`config.mk`:
```
export PLATFORM = asap7
export DESIGN_NAME = rf_read_arbiter_flat
export DESIGN_NICKNAME = d
export VERILOG_FILES = /design/src/rtl/rf_read_arbiter_pkg.sv /design/src/rtl/rf_read_arbiter_if.sv /design/src/rtl/rf_read_arbiter_rr.sv /design/src/rtl/rf_read_arbiter.sv /design/src/flat_wrapper.sv
export SDC_FILE = /design/constraint.sdc
export NUM_CORES = 1
export LEC_CHECK = 0
export BUFFER_PORTS_ARGS = -buffer_cell BUFx4_ASAP7_75t_R
export CORE_MARGIN = 1
export CORE_UTILIZATION = 46
export CORNER = TC
export CTS_CLUSTER_DIAMETER = 8
export CTS_CLUSTER_SIZE = 40
export DETAILED_ROUTE_END_ITERATION = 7
export PLACE_DENSITY = 0.77
export SKIP_CTS_REPAIR_TIMING = 1
export SYNTH_ARGS = -nofsm -noshare
export SYNTH_HDL_FRONTEND = slang
export SYNTH_SLANG_ARGS = --single-unit
```
`constraint.sdc`:
```
# times in ps, capacitances in fF
create_clock -name clk_i -period 300 [get_ports clk_i]
set_input_delay 15 -clock clk_i [delete_from_list [all_inputs] [get_ports clk_i]]
set_output_delay 15 -clock clk_i [all_outputs]
set_load 5 [all_outputs]
```
`src/rtl/rf_read_arbiter_pkg.sv`:
```
// Shared widths and index helpers for the register-file read arbiter.
package rf_read_arbiter_pkg;
  localparam int REG_AW = 5;
  localparam int REG_DW = 32;
  localparam int STAGES = 2;

  // Fold x in [0, 2n) back into [0, n).
  function automatic int wrap_idx(input int x, input int n);
    return (x >= n) ? x - n : x;
  endfunction
endpackage

```
`src/rtl/rf_read_arbiter_if.sv`:
```
// Request/mux/response bundle between read clients, the arbiter and the regfile read mux.
interface rf_read_arbiter_if #(
  parameter int NREQ = 4,
  parameter int AW   = rf_read_arbiter_pkg::REG_AW,
  parameter int DW   = rf_read_arbiter_pkg::REG_DW,
  parameter int IW   = $clog2(NREQ)
);
  logic [NREQ-1:0]         req_valid;
  logic [NREQ-1:0][AW-1:0] req_addr;
  logic [NREQ-1:0]         req_ready;
  logic [AW-1:0]           mux_sel;
  logic [DW-1:0]           mux_data;
  logic                    rsp_valid;
  logic [IW-1:0]           rsp_id;
  logic [AW-1:0]           rsp_addr;
  logic [DW-1:0]           rsp_data;
  logic                    rsp_ready;

  modport slave (
    input  req_valid, req_addr, mux_data, rsp_ready,
    output req_ready, mux_sel, rsp_valid, rsp_id, rsp_addr, rsp_data
  );
  modport master (
    output req_valid, req_addr, mux_data, rsp_ready,
    input  req_ready, mux_sel, rsp_valid, rsp_id, rsp_addr, rsp_data
  );
endinterface

```
`src/rtl/rf_read_arbiter_rr.sv`:
```
// Combinational round-robin pick: scan upward from ptr_i with wrap, first set bit wins.
module rr_arbiter
  import rf_read_arbiter_pkg::*;
#(
  parameter int NREQ = 4,
  parameter int IW   = $clog2(NREQ)
) (
  input  logic [NREQ-1:0] req_i,
  input  logic [IW-1:0]   ptr_i,
  output logic [NREQ-1:0] gnt_o,
  output logic [IW-1:0]   win_o
);
  logic          found;
  logic [IW-1:0] idx;

  always_comb begin
    gnt_o = '0;
    win_o = '0;
    found = 1'b0;
    idx   = '0;
    for (int k = 0; k < NREQ; k++) begin
      idx = IW'(wrap_idx(int'(ptr_i) + k, NREQ));
      if (!found && req_i[idx]) begin
        found      = 1'b1;
        gnt_o[idx] = 1'b1;
        win_o      = idx;
      end
    end
  end
endmodule

```
`src/rtl/rf_read_arbiter.sv`:
```
// Round-robin sharing of one regfile read mux: S1 drives MUX_SEL from a flop, S2 captures data.
module rf_read_arbiter
  import rf_read_arbiter_pkg::*;
#(
  parameter int NREQ = 4,
  parameter int AW   = REG_AW,
  parameter int DW   = REG_DW,
  parameter int IW   = $clog2(NREQ)
) (
  input  logic            clk_i,
  input  logic            rst_i,
  rf_read_arbiter_if.slave bus
);
  logic [STAGES:1] vld_pipe_q, vld_pipe_d;
  logic [AW-1:0]   sel_q, sel_d;
  logic [IW-1:0]   id_q, id_d;
  logic [IW-1:0]   ptr_q, ptr_d;
  logic [IW-1:0]   rsp_id_q, rsp_id_d;
  logic [AW-1:0]   rsp_addr_q, rsp_addr_d;
  logic [DW-1:0]   rsp_data_q, rsp_data_d;

  logic [NREQ-1:0] gnt;
  logic [IW-1:0]   win;
  logic            stall2, adv1, load1, accept;

  rr_arbiter #(.NREQ(NREQ), .IW(IW)) u_rr (
    .req_i (bus.req_valid),
    .ptr_i (ptr_q),
    .gnt_o (gnt),
    .win_o (win)
  );

  assign stall2 = vld_pipe_q[2] & ~bus.rsp_ready;
  assign adv1   = vld_pipe_q[1] & ~stall2;
  assign load1  = ~vld_pipe_q[1] | adv1;
  // Grants are suppressed combinationally while reset is held, not just after the flops clear.
  assign bus.req_ready = rst_i ? '0 : (gnt & {NREQ{load1}});
  assign accept        = |bus.req_ready;

  always_comb begin
    vld_pipe_d = vld_pipe_q;
    sel_d      = sel_q;
    id_d       = id_q;
    ptr_d      = ptr_q;
    rsp_id_d   = rsp_id_q;
    rsp_addr_d = rsp_addr_q;
    rsp_data_d = rsp_data_q;
    if (load1) vld_pipe_d[1] = accept;
    // sel only moves on an accept, so the mux select stays quiet on idle cycles
    if (accept) begin
      sel_d = bus.req_addr[win];
      id_d  = win;
      ptr_d = IW'(wrap_idx(int'(win) + 1, NREQ));
    end
    if (!stall2) begin
      vld_pipe_d[2] = vld_pipe_q[1];
      if (vld_pipe_q[1]) begin
        rsp_id_d   = id_q;
        rsp_addr_d = sel_q;
        rsp_data_d = bus.mux_data;
      end
    end
  end

  always_ff @(posedge clk_i or posedge rst_i) begin
    if (rst_i) begin
      vld_pipe_q <= '0;
      sel_q      <= '0;
      id_q       <= '0;
      ptr_q      <= '0;
      rsp_id_q   <= '0;
      rsp_addr_q <= '0;
      rsp_data_q <= '0;
    end else begin
      vld_pipe_q <= vld_pipe_d;
      sel_q      <= sel_d;
      id_q       <= id_d;
      ptr_q      <= ptr_d;
      rsp_id_q   <= rsp_id_d;
      rsp_addr_q <= rsp_addr_d;
      rsp_data_q <= rsp_data_d;
    end
  end

  assign bus.mux_sel   = sel_q;
  assign bus.rsp_valid = vld_pipe_q[2];
  assign bus.rsp_id    = rsp_id_q;
  assign bus.rsp_addr  = rsp_addr_q;
  assign bus.rsp_data  = rsp_data_q;
endmodule

```
`src/flat_wrapper.sv`:
```
// flat-port wrapper written by rule: the top's interface ports become plain ports
module rf_read_arbiter_flat import rf_read_arbiter_pkg::*;
#(
  parameter int NREQ = 4,
  parameter int AW   = REG_AW,
  parameter int DW   = REG_DW,
  parameter int IW   = $clog2(NREQ)
)
  (clk_i, rst_i, bus_req_valid, bus_req_addr, bus_mux_data, bus_rsp_ready, bus_req_ready, bus_mux_sel, bus_rsp_valid, bus_rsp_id, bus_rsp_addr, bus_rsp_data);
  rf_read_arbiter_if #(.NREQ(NREQ), .AW(AW), .DW(DW), .IW(IW)) bus_i ();
  input  logic clk_i;
  input  logic rst_i;
  input wire logic [$bits(bus_i.req_valid)-1:0] bus_req_valid;
  input wire logic [$bits(bus_i.req_addr)-1:0] bus_req_addr;
  input wire logic [$bits(bus_i.mux_data)-1:0] bus_mux_data;
  input wire logic [$bits(bus_i.rsp_ready)-1:0] bus_rsp_ready;
  output wire logic [$bits(bus_i.req_ready)-1:0] bus_req_ready;
  output wire logic [$bits(bus_i.mux_sel)-1:0] bus_mux_sel;
  output wire logic [$bits(bus_i.rsp_valid)-1:0] bus_rsp_valid;
  output wire logic [$bits(bus_i.rsp_id)-1:0] bus_rsp_id;
  output wire logic [$bits(bus_i.rsp_addr)-1:0] bus_rsp_addr;
  output wire logic [$bits(bus_i.rsp_data)-1:0] bus_rsp_data;
  assign bus_i.req_valid = bus_req_valid;
  assign bus_i.req_addr = bus_req_addr;
  assign bus_i.mux_data = bus_mux_data;
  assign bus_i.rsp_ready = bus_rsp_ready;
  assign bus_req_ready = bus_i.req_ready;
  assign bus_mux_sel = bus_i.mux_sel;
  assign bus_rsp_valid = bus_i.rsp_valid;
  assign bus_rsp_id = bus_i.rsp_id;
  assign bus_rsp_addr = bus_i.rsp_addr;
  assign bus_rsp_data = bus_i.rsp_data;
  rf_read_arbiter #(.NREQ(NREQ), .AW(AW), .DW(DW), .IW(IW)) u_core (.clk_i(clk_i), .rst_i(rst_i), .bus(bus_i));
endmodule
```
==> results by group, run 1 <==
Die
  – Core Rows: 33
  – Die Width: 11.1 µm
  – Die Ht: 11.1 µm
  – Core Region: 80.8 µm²
  – Die area: between 100 and 150 µm²
  – IO Count: ~110
  – Starting density of the core: 47.1%

Global route
  – First-pass GRT wire length: about 1.3 mm
  – Largest net degree at the start of global routing: around 50
  – Number of global-route vias before repair: about 2,800
  – GRT Residual Overflow: 0
  – Global-route usage over all layers: 8.30%

Layout
  – Antenna cells: 0
  – Layout area overhead: 47.1%
  – Layout Nets: roughly 530
  – Commonest non-fill, non-tap cell in the layout: BUFx4
  – Area of the multi-input gates: roughly 15 µm²
  – FF/Latch Area: 19.0 µm²
  – Commonest cells after routing, fill and taps aside: 105 x BUFx4, 50 x OA21x2, 50 x DFFASRHQNx1, 50 x TIEHIx1, 49 x INVx1
  – # fillers: 430
  – Share of cells above drive strength 1: between 50 and 60%

Critical path
  – Crit path cell chain: BUFx3, INVx2, OA21x2, AO32x2, AND3x1, BUFx4f
  – Critical-path top delay cell: DFFASRHQNx1
  – WP buf/inv: 3
  – Flop2flop setup slack: between 15 and 20 ps
  – WS Path Type: flip-flop to output port
  – R2R depth: 7
  – Crit Reg-Reg Endpoint: u_core.bus.mux_sel[4]
  – Req. time, crit path: around 290 ps
  – Crit path from: u_core.ptr_q[1]
  – Crit-path max FO: 4
  – CP max stage delay: just over 70 ps
  – Top delay family on crit path: flip-flops
  – Crit path DAT: 279 ps
  – Worst setup endpoint: bus_req_ready[1]
  – Worst r2r src: u_core.ptr_q[1]
  – CP endpoint kind: output port
  – Critical path depth in cells: 6
  – Critical path startpoint category: flip-flop

Synthesis
  – Ys Warns: 1
  – Compound-Gate Fraction of Synth Area: 23.2%
  – Mean Syn Cell Area: 0.138 µm²
  – Post-synthesis cell count: ~280
  – Post-synthesis simple-gate area fraction: between 10% and 20%
  – Largest cells by area after synthesis: DFFASRHQNx1 50%, OA21x2 13%, OR3x1 8.7%
  – Adder-cell share of the synthesized area: 0%
  – Count of cell types in the netlist: 23
  – Mapped Area: between 30 and 40 µm²
  – Post-synthesis sequential area ratio: between 40% and 50%
  – #FFs+latches synth: 50
  – Yosys top cell area share: 49.8%
  – Synth area leader: DFFASRHQNx1
  – Post-synthesis xor/xnor area fraction: 0%
  – Largest family of logic cells by synthesized area: compound AO/OA/AOI/OAI gates

Routing
  – DRT Pass-1 Iters: 3
  – DRC viols: 0
  – DR vias: approximately 3,200
  – Initial DRC Count: 60
  – Final antenna-violating net count: 0
  – Wire per inst: ~1.6 µm
  – Total Wirelength: 883 µm
  – Vias per cell: ~6

Timing
  – Max Freq: between 3000 and 4000 MHz
  – Fin crit share: between 90% and 100%
  – Pins Over Slew Limit: 0
  – Rel. slew slack: about 54%
  – Final setup viols: 0
  – Final Hold Viols: 0
  – Fin Hold WS: 5.07 ps
  – Setup skew after layout: between 6 and 7 ps
  – Unrepaired setup endpoints after global routing: yes
  – Slew @ Worst Pin: roughly 150 ps
  – Worst Slack Setup Final: ~6.3 ps
  – Period minus WS final: around 290 ps

Clock network
  – Clock tree buffer depth: 2
  – Clock tree root driver cell: BUFx2
  – TritonCTS clock tree: built
  – CTS sink cnt: 50
  – Worst-Skew Late Latency: 57 ps
  – Max H-tree Level: 2
  – Num CTS Buffers: 5
  – Clk pin slew, worst setup/hold paths: ~43 ps

Pwr
  – PwrDens: approximately 23,000 nW/µm²
  – Leakage: between 40 and 50 nW
  – VDD IR-drop max: between 6000 and 7000 µV

Run
  – Max-cap violations: 0

Worst hold path
  – Worst hold path type: primary input to flip-flop

Placement
  – Place WS: about 27 ps
  – Dpl hpwl: approximately 640 µm
  – Placer congestion estimate: 0.550
  – Port-buffer cells: around 110

Run status
  – Status: complete, no violations
==> per-layer routing <==
metal	wire, µm	vias up	track usage (%)
M4	110	48	2.60
M2	310	1693	19.7
M1	-	1235	-
M5	47	0	3.65
M6	0	0	0
M3	415	245	15.1
M7	0	-	0
==> worst reg2reg max path, delay by kind of cell, from the launching register on <==
family / cells / stage delay, ps
AOI/OAI and AO/OA: 4 / 122
buffers and inverters: 2 / 58
DFF: 1 / 71
and+or+nand+nor: 1 / 17
==> metrics by stage <==
stage,util [%],TNS (ps),instance area [µm²],instances,power [mW]
after CTS,65.5,-66.5,53.0,497,1.28
after floorplan,-,0,40.3,325,0.980
after detailed placement,64.7,0,52.3,489,1.19
after global routing,69.3,-6.43,56.0,537,1.35
final,69.3,0,56.0,537,1.30
after global placement,64.7,0,52.3,489,1.19
==> kinds of logic after synthesis <==
group                  after synthesis
buffers and inverters               70
AO/OA/AOI/OAI                       83
flip-flops                          50
AND/OR/NAND/NOR                     72
other                                1
==> flip-flops by register name, indices dropped and copies added (netlist names) <==
name,flops
u_core.bus.mux_sel,5
u_core.ptr_q,2
u_core.bus.rsp_addr,5
u_core.vld_pipe_q,2
u_core.id_q,2
u_core.bus.rsp_id,2
u_core.bus.rsp_data,32
==> cell type report <==
| class | count | share of cell area (%) |
|---|---|---|
| clock buffers | 6 | 0.963 |
| clock inverters | 2 | 0.260 |
| inverters | 52 | 4.16 |
| multi-input cells | 155 | 27.1 |
| flip-flops and latches | 50 | 33.8 |
| well taps | 66 | 3.43 |
| tie cells | 50 | 3.90 |
| repair buffers | 156 | 26.4 |
==> report_power, final <==
group | total [mW] | switching (mW) | internal (mW) | leakage, nW
Clock | 0.0936 | 0.0625 | 0.0312 | 0.733
Sequential | 0.385 | 0.0376 | 0.347 | 9.43
Combinational | 0.826 | 0.429 | 0.398 | 31.8
Total | 1.30 | 0.529 | 0.776 | 42.0
==> how the worst min path moves through the flow <==
stage                        startpoint              endpoint  slack [ps]  cells after the start
final                             rst_i        u_core.id_q[0]           5                      5
after floorplan           bus_rsp_ready  u_core.vld_pipe_q[2]          12                      1
after global placement    bus_rsp_ready  u_core.vld_pipe_q[2]          36                      2
after CTS                 bus_rsp_ready  u_core.vld_pipe_q[2]         -33                      2
after detailed placement  bus_rsp_ready  u_core.vld_pipe_q[2]          37                      2
after global routing              rst_i        u_core.id_q[0]           4                      5
==> cells in the mapped netlist <==
cell type / count
OA211x2: 3
OR2x2: 1
OA22x2: 6
TIEHIx1: 1
AO22x1: 3
BUFx4f: 1
AO21x1: 15
AND2x2: 13
NAND2x1: 12
OR3x1: 38
NOR2x1: 5
INVx3: 1
AOI22x1: 1
DFFASRHQNx1: 50
OA21x2: 50
OAI21x1: 2
INVx1: 51
AOI221x1: 1
AO32x1: 1
AOI21x1: 1
AND3x1: 3
BUFx6f: 4
BUFx2: 13
No activity file was read; power rests on OpenSTA's default activity.
==> run 2: changes to the inputs <==
--- a/config.mk
+++ b/config.mk
@@ -6,14 +6,17 @@
 export NUM_CORES = 1
 export LEC_CHECK = 0
 export BUFFER_PORTS_ARGS = -buffer_cell BUFx4_ASAP7_75t_R
+export CELL_PAD_IN_SITES_DETAIL_PLACEMENT = 1
+export CELL_PAD_IN_SITES_GLOBAL_PLACEMENT = 2
 export CORE_MARGIN = 1
-export CORE_UTILIZATION = 46
+export CORE_UTILIZATION = 29
 export CORNER = TC
 export CTS_CLUSTER_DIAMETER = 8
 export CTS_CLUSTER_SIZE = 40
 export DETAILED_ROUTE_END_ITERATION = 7
-export PLACE_DENSITY = 0.77
+export PLACE_DENSITY = 0.78
 export SKIP_CTS_REPAIR_TIMING = 1
+export SLEW_MARGIN = 25
 export SYNTH_ARGS = -nofsm -noshare
 export SYNTH_HDL_FRONTEND = slang
 export SYNTH_SLANG_ARGS = --single-unit
==> results by group, run 2 (synthesis gave the netlist of run 1 again) <==
Timing
  – Rel. slew slack: 53.2% (was 53.8%)
  – Unrepaired setup endpoints after global routing: yes (unchanged)
  – Max Freq: 3280 MHz (was 3400 MHz)
  – Final Hold Viols: 0 (unchanged)
  – Pins Over Slew Limit: 0 (unchanged)
  – Worst Slack Setup Final: -5.31 ps (was 6.27 ps)
  – Fin Hold WS: 3.32 ps (was 5.07 ps)
  – Fin crit share: 102% (was 97.9%)
  – Final setup viols: 1 (was 0)
  – Setup skew after layout: 3.77 ps (was 6.42 ps)
  – Slew @ Worst Pin: 150 ps (was 148 ps)
  – Period minus WS final: 305 ps (was 294 ps)

Critical path
  – Crit Reg-Reg Endpoint: u_core.bus.mux_sel[0] (was u_core.bus.mux_sel[4])
  – CP max stage delay: 77 ps (was 71 ps)
  – Crit path cell chain: BUFx3, OA211x2, OA21x2, AND3x1, BUFx4 (was BUFx3, INVx2, OA21x2, AO32x2, AND3x1, BUFx4f)
  – Crit path from: u_core.ptr_q[1] (unchanged)
  – Crit path DAT: 290 ps (was 279 ps)
  – Crit-path max FO: 7 (was 4)
  – WS Path Type: flip-flop to output port (unchanged)
  – CP endpoint kind: output port (unchanged)
  – Worst r2r src: u_core.ptr_q[0] (was u_core.ptr_q[1])
  – Flop2flop setup slack: 24 ps (was 20 ps)
  – Critical-path top delay cell: DFFASRHQNx1 (unchanged)
  – Req. time, crit path: 285 ps (about the same)
  – R2R depth: 7 (unchanged)
  – Critical path startpoint category: flip-flop (unchanged)

Worst hold path
  – Worst hold path type: primary input to flip-flop (unchanged)
  – Worst Hold Depth: 3 (was 5)
  – HP Start: bus_mux_data[27] (was rst_i)
  – WHS Endpoint: u_core.bus.rsp_data[27] (was u_core.id_q[0])

Layout
  – Layout area overhead: 47.7% (was 47.1%)
  – Max FFs per register: 32 (unchanged)
  – Final Util: 43.6% (was 69.3%)
  – Design area: 56.3 µm² (was 56.0 µm²)
  – Layout Nets: 521 (was 529)
  – Commonest non-fill, non-tap cell in the layout: BUFx4 (unchanged)
  – Commonest cells after routing, fill and taps aside: 112 x BUFx4, 50 x INVx1, 50 x OA21x2, 50 x DFFASRHQNx1, 50 x TIEHIx1 (was 105 x BUFx4, 50 x OA21x2, 50 x DFFASRHQNx1, 50 x TIEHIx1, 49 x INVx1)
  – Finished Layout Cells: 547 (was 537)
  – Share of cells above drive strength 1: 50.1% (was 51.2%)
  – Antenna cells: 0 (unchanged)

Clock network
  – Worst-Skew Late Latency: 58 ps (was 57 ps)
  – Clock tree buffer depth: 2 (unchanged)
  – Clock tree root driver cell: BUFx4 (was BUFx2)
  – Clk pin slew, worst setup/hold paths: 28 ps (was 43 ps)
  – TritonCTS clock tree: built (unchanged)
  – CTS sink cnt: 50 (unchanged)
  – Num CTS Buffers: 5 (unchanged)
  – Max H-tree Level: 2 (unchanged)

Pwr
  – PwrDens: 23,600 nW/µm² (was 23,300 nW/µm²)
  – Overall power: 1.33 mW (was 1.30 mW)
  – Leakage: 42.0 nW (about the same)
  – Sw Ratio: 39.8% (was 40.5%)
  – Internal Power: 0.801 mW (was 0.776 mW)
  – P_sw: 0.529 mW (about the same)
  – Comb pwr share: 61.8% (was 63.3%)
  – VDD IR-drop max: 4960 µV (was 6560 µV)
  – Seq pwr share: 29.2% (was 29.5%)
  – Clock power share: 9.1% (was 7.2%)

Die
  – Die Ht: 13.5 µm (was 11.1 µm)
  – IO Count: 108 (unchanged)
  – Starting density of the core: 29.5% (was 47.1%)
  – Core Rows: 42 (was 33)
  – Die Width: 13.5 µm (was 11.1 µm)
  – Core Region: 129 µm² (was 80.8 µm²)
  – Die area: 181 µm² (was 123 µm²)

Run
  – Max-cap violations: 0 (unchanged)

Placement
  – Dpl cells: 507 (was 489)
  – Dpl hpwl: 689 µm (was 636 µm)
  – Placer congestion estimate: 0.544 (was 0.550)
  – Port-buffer cells: 107 (unchanged)
  – Placed inst area: 52.9 µm² (was 52.3 µm²)

Global route
  – GRT Residual Overflow: 0 (unchanged)
  – First-pass GRT wire length: 1.49 mm (was 1.33 mm)
  – Global-route usage over all layers: 6.47% (was 8.30%)
  – Largest net degree at the start of global routing: 51 (unchanged)
  – Number of global-route vias before repair: 2,905 (was 2,845)

Routing
  – Total Wirelength: 977 µm (was 883 µm)
  – DRC viols: 0 (unchanged)
  – Vias per cell: 5.84 (was 6.00)
  – Wire per inst: 1.79 µm (was 1.64 µm)
  – DRT Pass-1 Iters: 2 (was 3)
  – Initial DRC Count: 60 (unchanged)
  – DR vias: 3,195 (was 3,221)
  – Final antenna-violating net count: 0 (unchanged)

Run status
  – Failing checks: setup timing
  – Status: finished, violations left (was complete, no violations)
==> run 2: cell types whose count changed in the layout (fill, tap and decap cells not counted), sizes merged <==
cell and change:
INV -1, BUF -7
==> run 2: how the worst max path moves through the flow <==
stage	slack (ps)	cells after the start	endpoint
5_1_grt	-14	5	bus_req_ready[3]
2_1_floorplan	36	7	u_core.bus.mux_sel[0]
6_report	-5	5	bus_req_ready[3]
4_1_cts	-39	5	bus_req_ready[1]
3_5_place_dp	20	6	u_core.bus.mux_sel[3]
3_3_place_gp	27	6	u_core.bus.mux_sel[4]
==> run 2: layer usage <==
| layer | vias up | share of wire [%] | wire [µm] | track usage, % |
|---|---|---|---|---|
| M6 | 0 | 0 | 0 | 0 |
| M2 | 1729 | 42 | 410 | 15.4 |
| M1 | 1219 | - | - | - |
| M5 | 0 | 3.7 | 36 | 2.27 |
| M3 | 199 | 45 | 442 | 11.6 |
| M4 | 48 | 8.9 | 87 | 2.66 |
| M7 | - | 0 | 0 | 0 |
==> run 2: per-stage QoR <==
stage,setup slack (ps),setup TNS [ps]
2_1_floorplan,35.6,0
3_3_place_gp,27.4,0
3_5_place_dp,20.2,0
4_1_cts,-39.2,-77.9
5_1_grt,-14.2,-16.4
6_report,-5.31,-5.31
==> run 2: power by group through the flow <==
stage                     Sequential, mW  Combinational, mW  Clock (mW)
after floorplan                    0.392              0.587           0
final                              0.388              0.821       0.121
after global placement             0.396              0.801           0
after global routing               0.393              0.858       0.131
after detailed placement           0.397              0.803           0
after CTS                          0.390              0.807       0.125
==> run 2: cell type report <==
cell class / count / area (µm²)
fill: 855 / 72.9
sequential: 50 / 19.0
multi-input combinational: 155 / 15.2
timing repair buffer: 148 / 14.2
tap: 84 / 2.45
inverter: 52 / 2.32
tie: 50 / 2.19
clock buffer: 7 / 0.889
clock inverter: 1 / 0.0875
==> run 2: worst max-delay path, delay by kind of cell (launching register included) <==
kind,cells,cell delay [ps]
buffers and inverters,2,61
AO/OA/AOI/OAI,2,69
flip-flops,1,77
AND/OR/NAND/NOR,1,23
==> run 3: changes to the inputs <==
--- a/config.mk
+++ b/config.mk
@@ -6,15 +6,15 @@
 export NUM_CORES = 1
 export LEC_CHECK = 0
 export BUFFER_PORTS_ARGS = -buffer_cell BUFx4_ASAP7_75t_R
-export CELL_PAD_IN_SITES_DETAIL_PLACEMENT = 1
-export CELL_PAD_IN_SITES_GLOBAL_PLACEMENT = 2
+export CELL_PAD_IN_SITES_DETAIL_PLACEMENT = 0
+export CELL_PAD_IN_SITES_GLOBAL_PLACEMENT = 1
 export CORE_MARGIN = 1
-export CORE_UTILIZATION = 29
+export CORE_UTILIZATION = 35
 export CORNER = TC
 export CTS_CLUSTER_DIAMETER = 8
 export CTS_CLUSTER_SIZE = 40
 export DETAILED_ROUTE_END_ITERATION = 7
-export PLACE_DENSITY = 0.78
+export PLACE_DENSITY = 0.76
 export SKIP_CTS_REPAIR_TIMING = 1
 export SLEW_MARGIN = 25
 export SYNTH_ARGS = -nofsm -noshare
==> results by group, run 3 (synthesis gave the netlist of run 1 again) <==
Run status
  – Status: complete, no violations (was finished, violations left)

Clock network
  – Max H-tree Level: 2 (unchanged)
  – Num CTS Buffers: 5 (unchanged)
  – Clock tree buffer depth: 2 (unchanged)
  – Clk pin slew, worst setup/hold paths: 44 ps (was 28 ps)
  – CTS sink cnt: 50 (unchanged)
  – TritonCTS clock tree: built (unchanged)
  – Clock tree root driver cell: BUFx2 (was BUFx4)
  – Worst-Skew Late Latency: 58 ps (about the same)

Timing
  – Pins Over Slew Limit: 0 (unchanged)
  – Rel. slew slack: 52.9% (was 53.2%)
  – Setup skew after layout: 5.55 ps (was 3.77 ps)
  – Final Hold Viols: 0 (unchanged)
  – Period minus WS final: 300 ps (was 305 ps)
  – Max Freq: 3340 MHz (was 3280 MHz)
  – Fin Hold WS: 3.54 ps (was 3.32 ps)
  – Unrepaired setup endpoints after global routing: yes (unchanged)
  – Slew @ Worst Pin: 151 ps (was 150 ps)
  – Fin crit share: 99.9% (was 102%)
  – Final setup viols: 0 (was 1)

Worst hold path
  – Worst hold path type: primary input to flip-flop (unchanged)

Pwr
  – Overall power: 1.33 mW (about the same)
  – P_sw: 0.527 mW (was 0.529 mW)
  – Internal Power: 0.798 mW (was 0.801 mW)
  – VDD IR-drop max: 7960 µV (was 4960 µV)
  – Seq pwr share: 29.1% (was 29.2%)
  – Clock power share: 8.0% (was 9.1%)
  – Sw Ratio: 39.8% (about the same)
  – PwrDens: 23,300 nW/µm² (was 23,600 nW/µm²)
  – Comb pwr share: 62.9% (was 61.8%)
  – Leakage: 43.0 nW (was 42.0 nW)

Critical path
  – CP endpoint kind: output port (unchanged)
  – Crit path DAT: 285 ps (was 290 ps)
  – Crit path cell chain: BUFx3, INVx1, OA21x2, AO32x2, AND3x1, BUFx6f (was BUFx3, OA211x2, OA21x2, AND3x1, BUFx4)
  – CP max stage delay: 71 ps (was 77 ps)
  – WS Path Type: flip-flop to output port (unchanged)
  – Critical-path top delay cell: DFFASRHQNx1 (unchanged)
  – WP buf/inv: 3 (was 2)
  – Crit-path max FO: 4 (was 7)
  – Critical path startpoint category: flip-flop (unchanged)
  – Top delay family on crit path: flip-flops (unchanged)
  – Req. time, crit path: 285 ps (about the same)

Layout
  – Finished Layout Cells: 552 (was 547)
  – Layout Nets: 534 (was 521)
  – Antenna cells: 0 (unchanged)
  – Design area: 57.0 µm² (was 56.3 µm²)
  – # fillers: 592 (was 855)
  – Area of the multi-input gates: 15.2 µm² (about the same)
  – Share of cells above drive strength 1: 51.7% (was 50.1%)
  – Commonest cells after routing, fill and taps aside: 104 x BUFx4, 50 x INVx1, 50 x OA21x2, 50 x DFFASRHQNx1, 50 x TIEHIx1 (was 112 x BUFx4, 50 x INVx1, 50 x OA21x2, 50 x DFFASRHQNx1, 50 x TIEHIx1)
  – Max FFs per register: 32 (unchanged)
  – Layout area overhead: 49.6% (was 47.7%)
  – Commonest non-fill, non-tap cell in the layout: BUFx4 (unchanged)
  – Final Util: 53.6% (was 43.6%)
  – FF/Latch Area: 19.0 µm² (unchanged)

Routing
  – Initial DRC Count: 19 (was 60)
  – DRT Pass-1 Iters: 3 (was 2)
  – DR vias: 3,173 (was 3,195)
  – Vias per cell: 5.75 (was 5.84)
  – Final antenna-violating net count: 0 (unchanged)
  – Wire per inst: 1.63 µm (was 1.79 µm)
  – DRC viols: 0 (unchanged)
  – Total Wirelength: 902 µm (was 977 µm)

Die
  – Core Rows: 38 (was 42)
  – Die area: 155 µm² (was 181 µm²)
  – IO Count: 108 (unchanged)
  – Starting density of the core: 35.8% (was 29.5%)
  – Core Region: 106 µm² (was 129 µm²)
  – Die Width: 12.4 µm (was 13.5 µm)
  – Die Ht: 12.4 µm (was 13.5 µm)

Global route
  – First-pass GRT wire length: 1.37 mm (was 1.49 mm)
  – Largest net degree at the start of global routing: 51 (unchanged)
  – GRT Residual Overflow: 0 (unchanged)
  – Number of global-route vias before repair: 2,869 (was 2,905)
  – Global-route usage over all layers: 6.85% (was 6.47%)

Run
  – Max-cap violations: 0 (unchanged)

Placement
  – Placed inst area: 52.5 µm² (was 52.9 µm²)
  – Dpl hpwl: 624 µm (was 689 µm)
  – Port-buffer cells: 107 (unchanged)
  – Dpl cells: 497 (was 507)
  – Placer congestion estimate: 0.508 (was 0.544)
## run 3: cell count changes in the layout (fill, tap and decap cells not counted), sizes merged
cell	delta
BUF	+13
## run 3: cell type report
class                      count  area share (%)
inverter                      52            4.07
tie                           50            3.84
clock buffer                   7            1.30
clock inverter                 1           0.153
multi-input combinational    155            26.6
timing repair buffer         161            26.9
tap                           76            3.89
sequential                    50            33.2
## run 3: power by group through the flow
stage               clock network [mW]  registers (mW)  logic, mW
finish                           0.106           0.385      0.834
global route                     0.115           0.391      0.869
CTS                              0.109           0.390      0.796
detailed placement                   0           0.398      0.792
global placement                     0           0.397      0.791
floorplan                            0           0.392      0.587
## run 3: worst paths after layout
kind / from / endpoint / slack [ps] / cells after the start
worst max register to register: u_core.ptr_q[0] / u_core.bus.mux_sel[3] / 13 / 7
min in group asynchronous: rst_i / u_core.id_q[0] / 29 / 4
worst min register to register: u_core.id_q[0] / u_core.id_q[0] / 58 / 1
worst max-delay path: u_core.ptr_q[1] / bus_req_ready[1] / 0.2 / 6
worst min-delay path: bus_rsp_ready / u_core.vld_pipe_q[1] / 4 / 4
max in group asynchronous: rst_i / u_core.bus.rsp_data[5] / 234 / 4
## run 3: routing by layer
metal / track usage [%] / routed length [µm] / vias to the layer above
M1: - / - / 1245
M2: 16.5 / 368 / 1690
M3: 11.9 / 398 / 185
M4: 3.13 / 96 / 53
M5: 2.56 / 38 / 0
M6: 0 / 0 / 0
M7: 0 / 0 / -
## run 3: through the flow
stage	worst slack, ps	setup TNS (ps)
after floorplan	35.6	0
after global placement	19.3	0
after detailed placement	14.6	0
after CTS	-49.8	-102
after global routing	-11.2	-20.6
final	0.234	0
## run 3: worst reg2reg max path, delay by kind of cell (launching register included)
kind                   cells  stage delay [ps]
buffers and inverters      1               26
DFF                        1               83
AOI/OAI and AO/OA          4              127
and+or+nand+nor            2               36
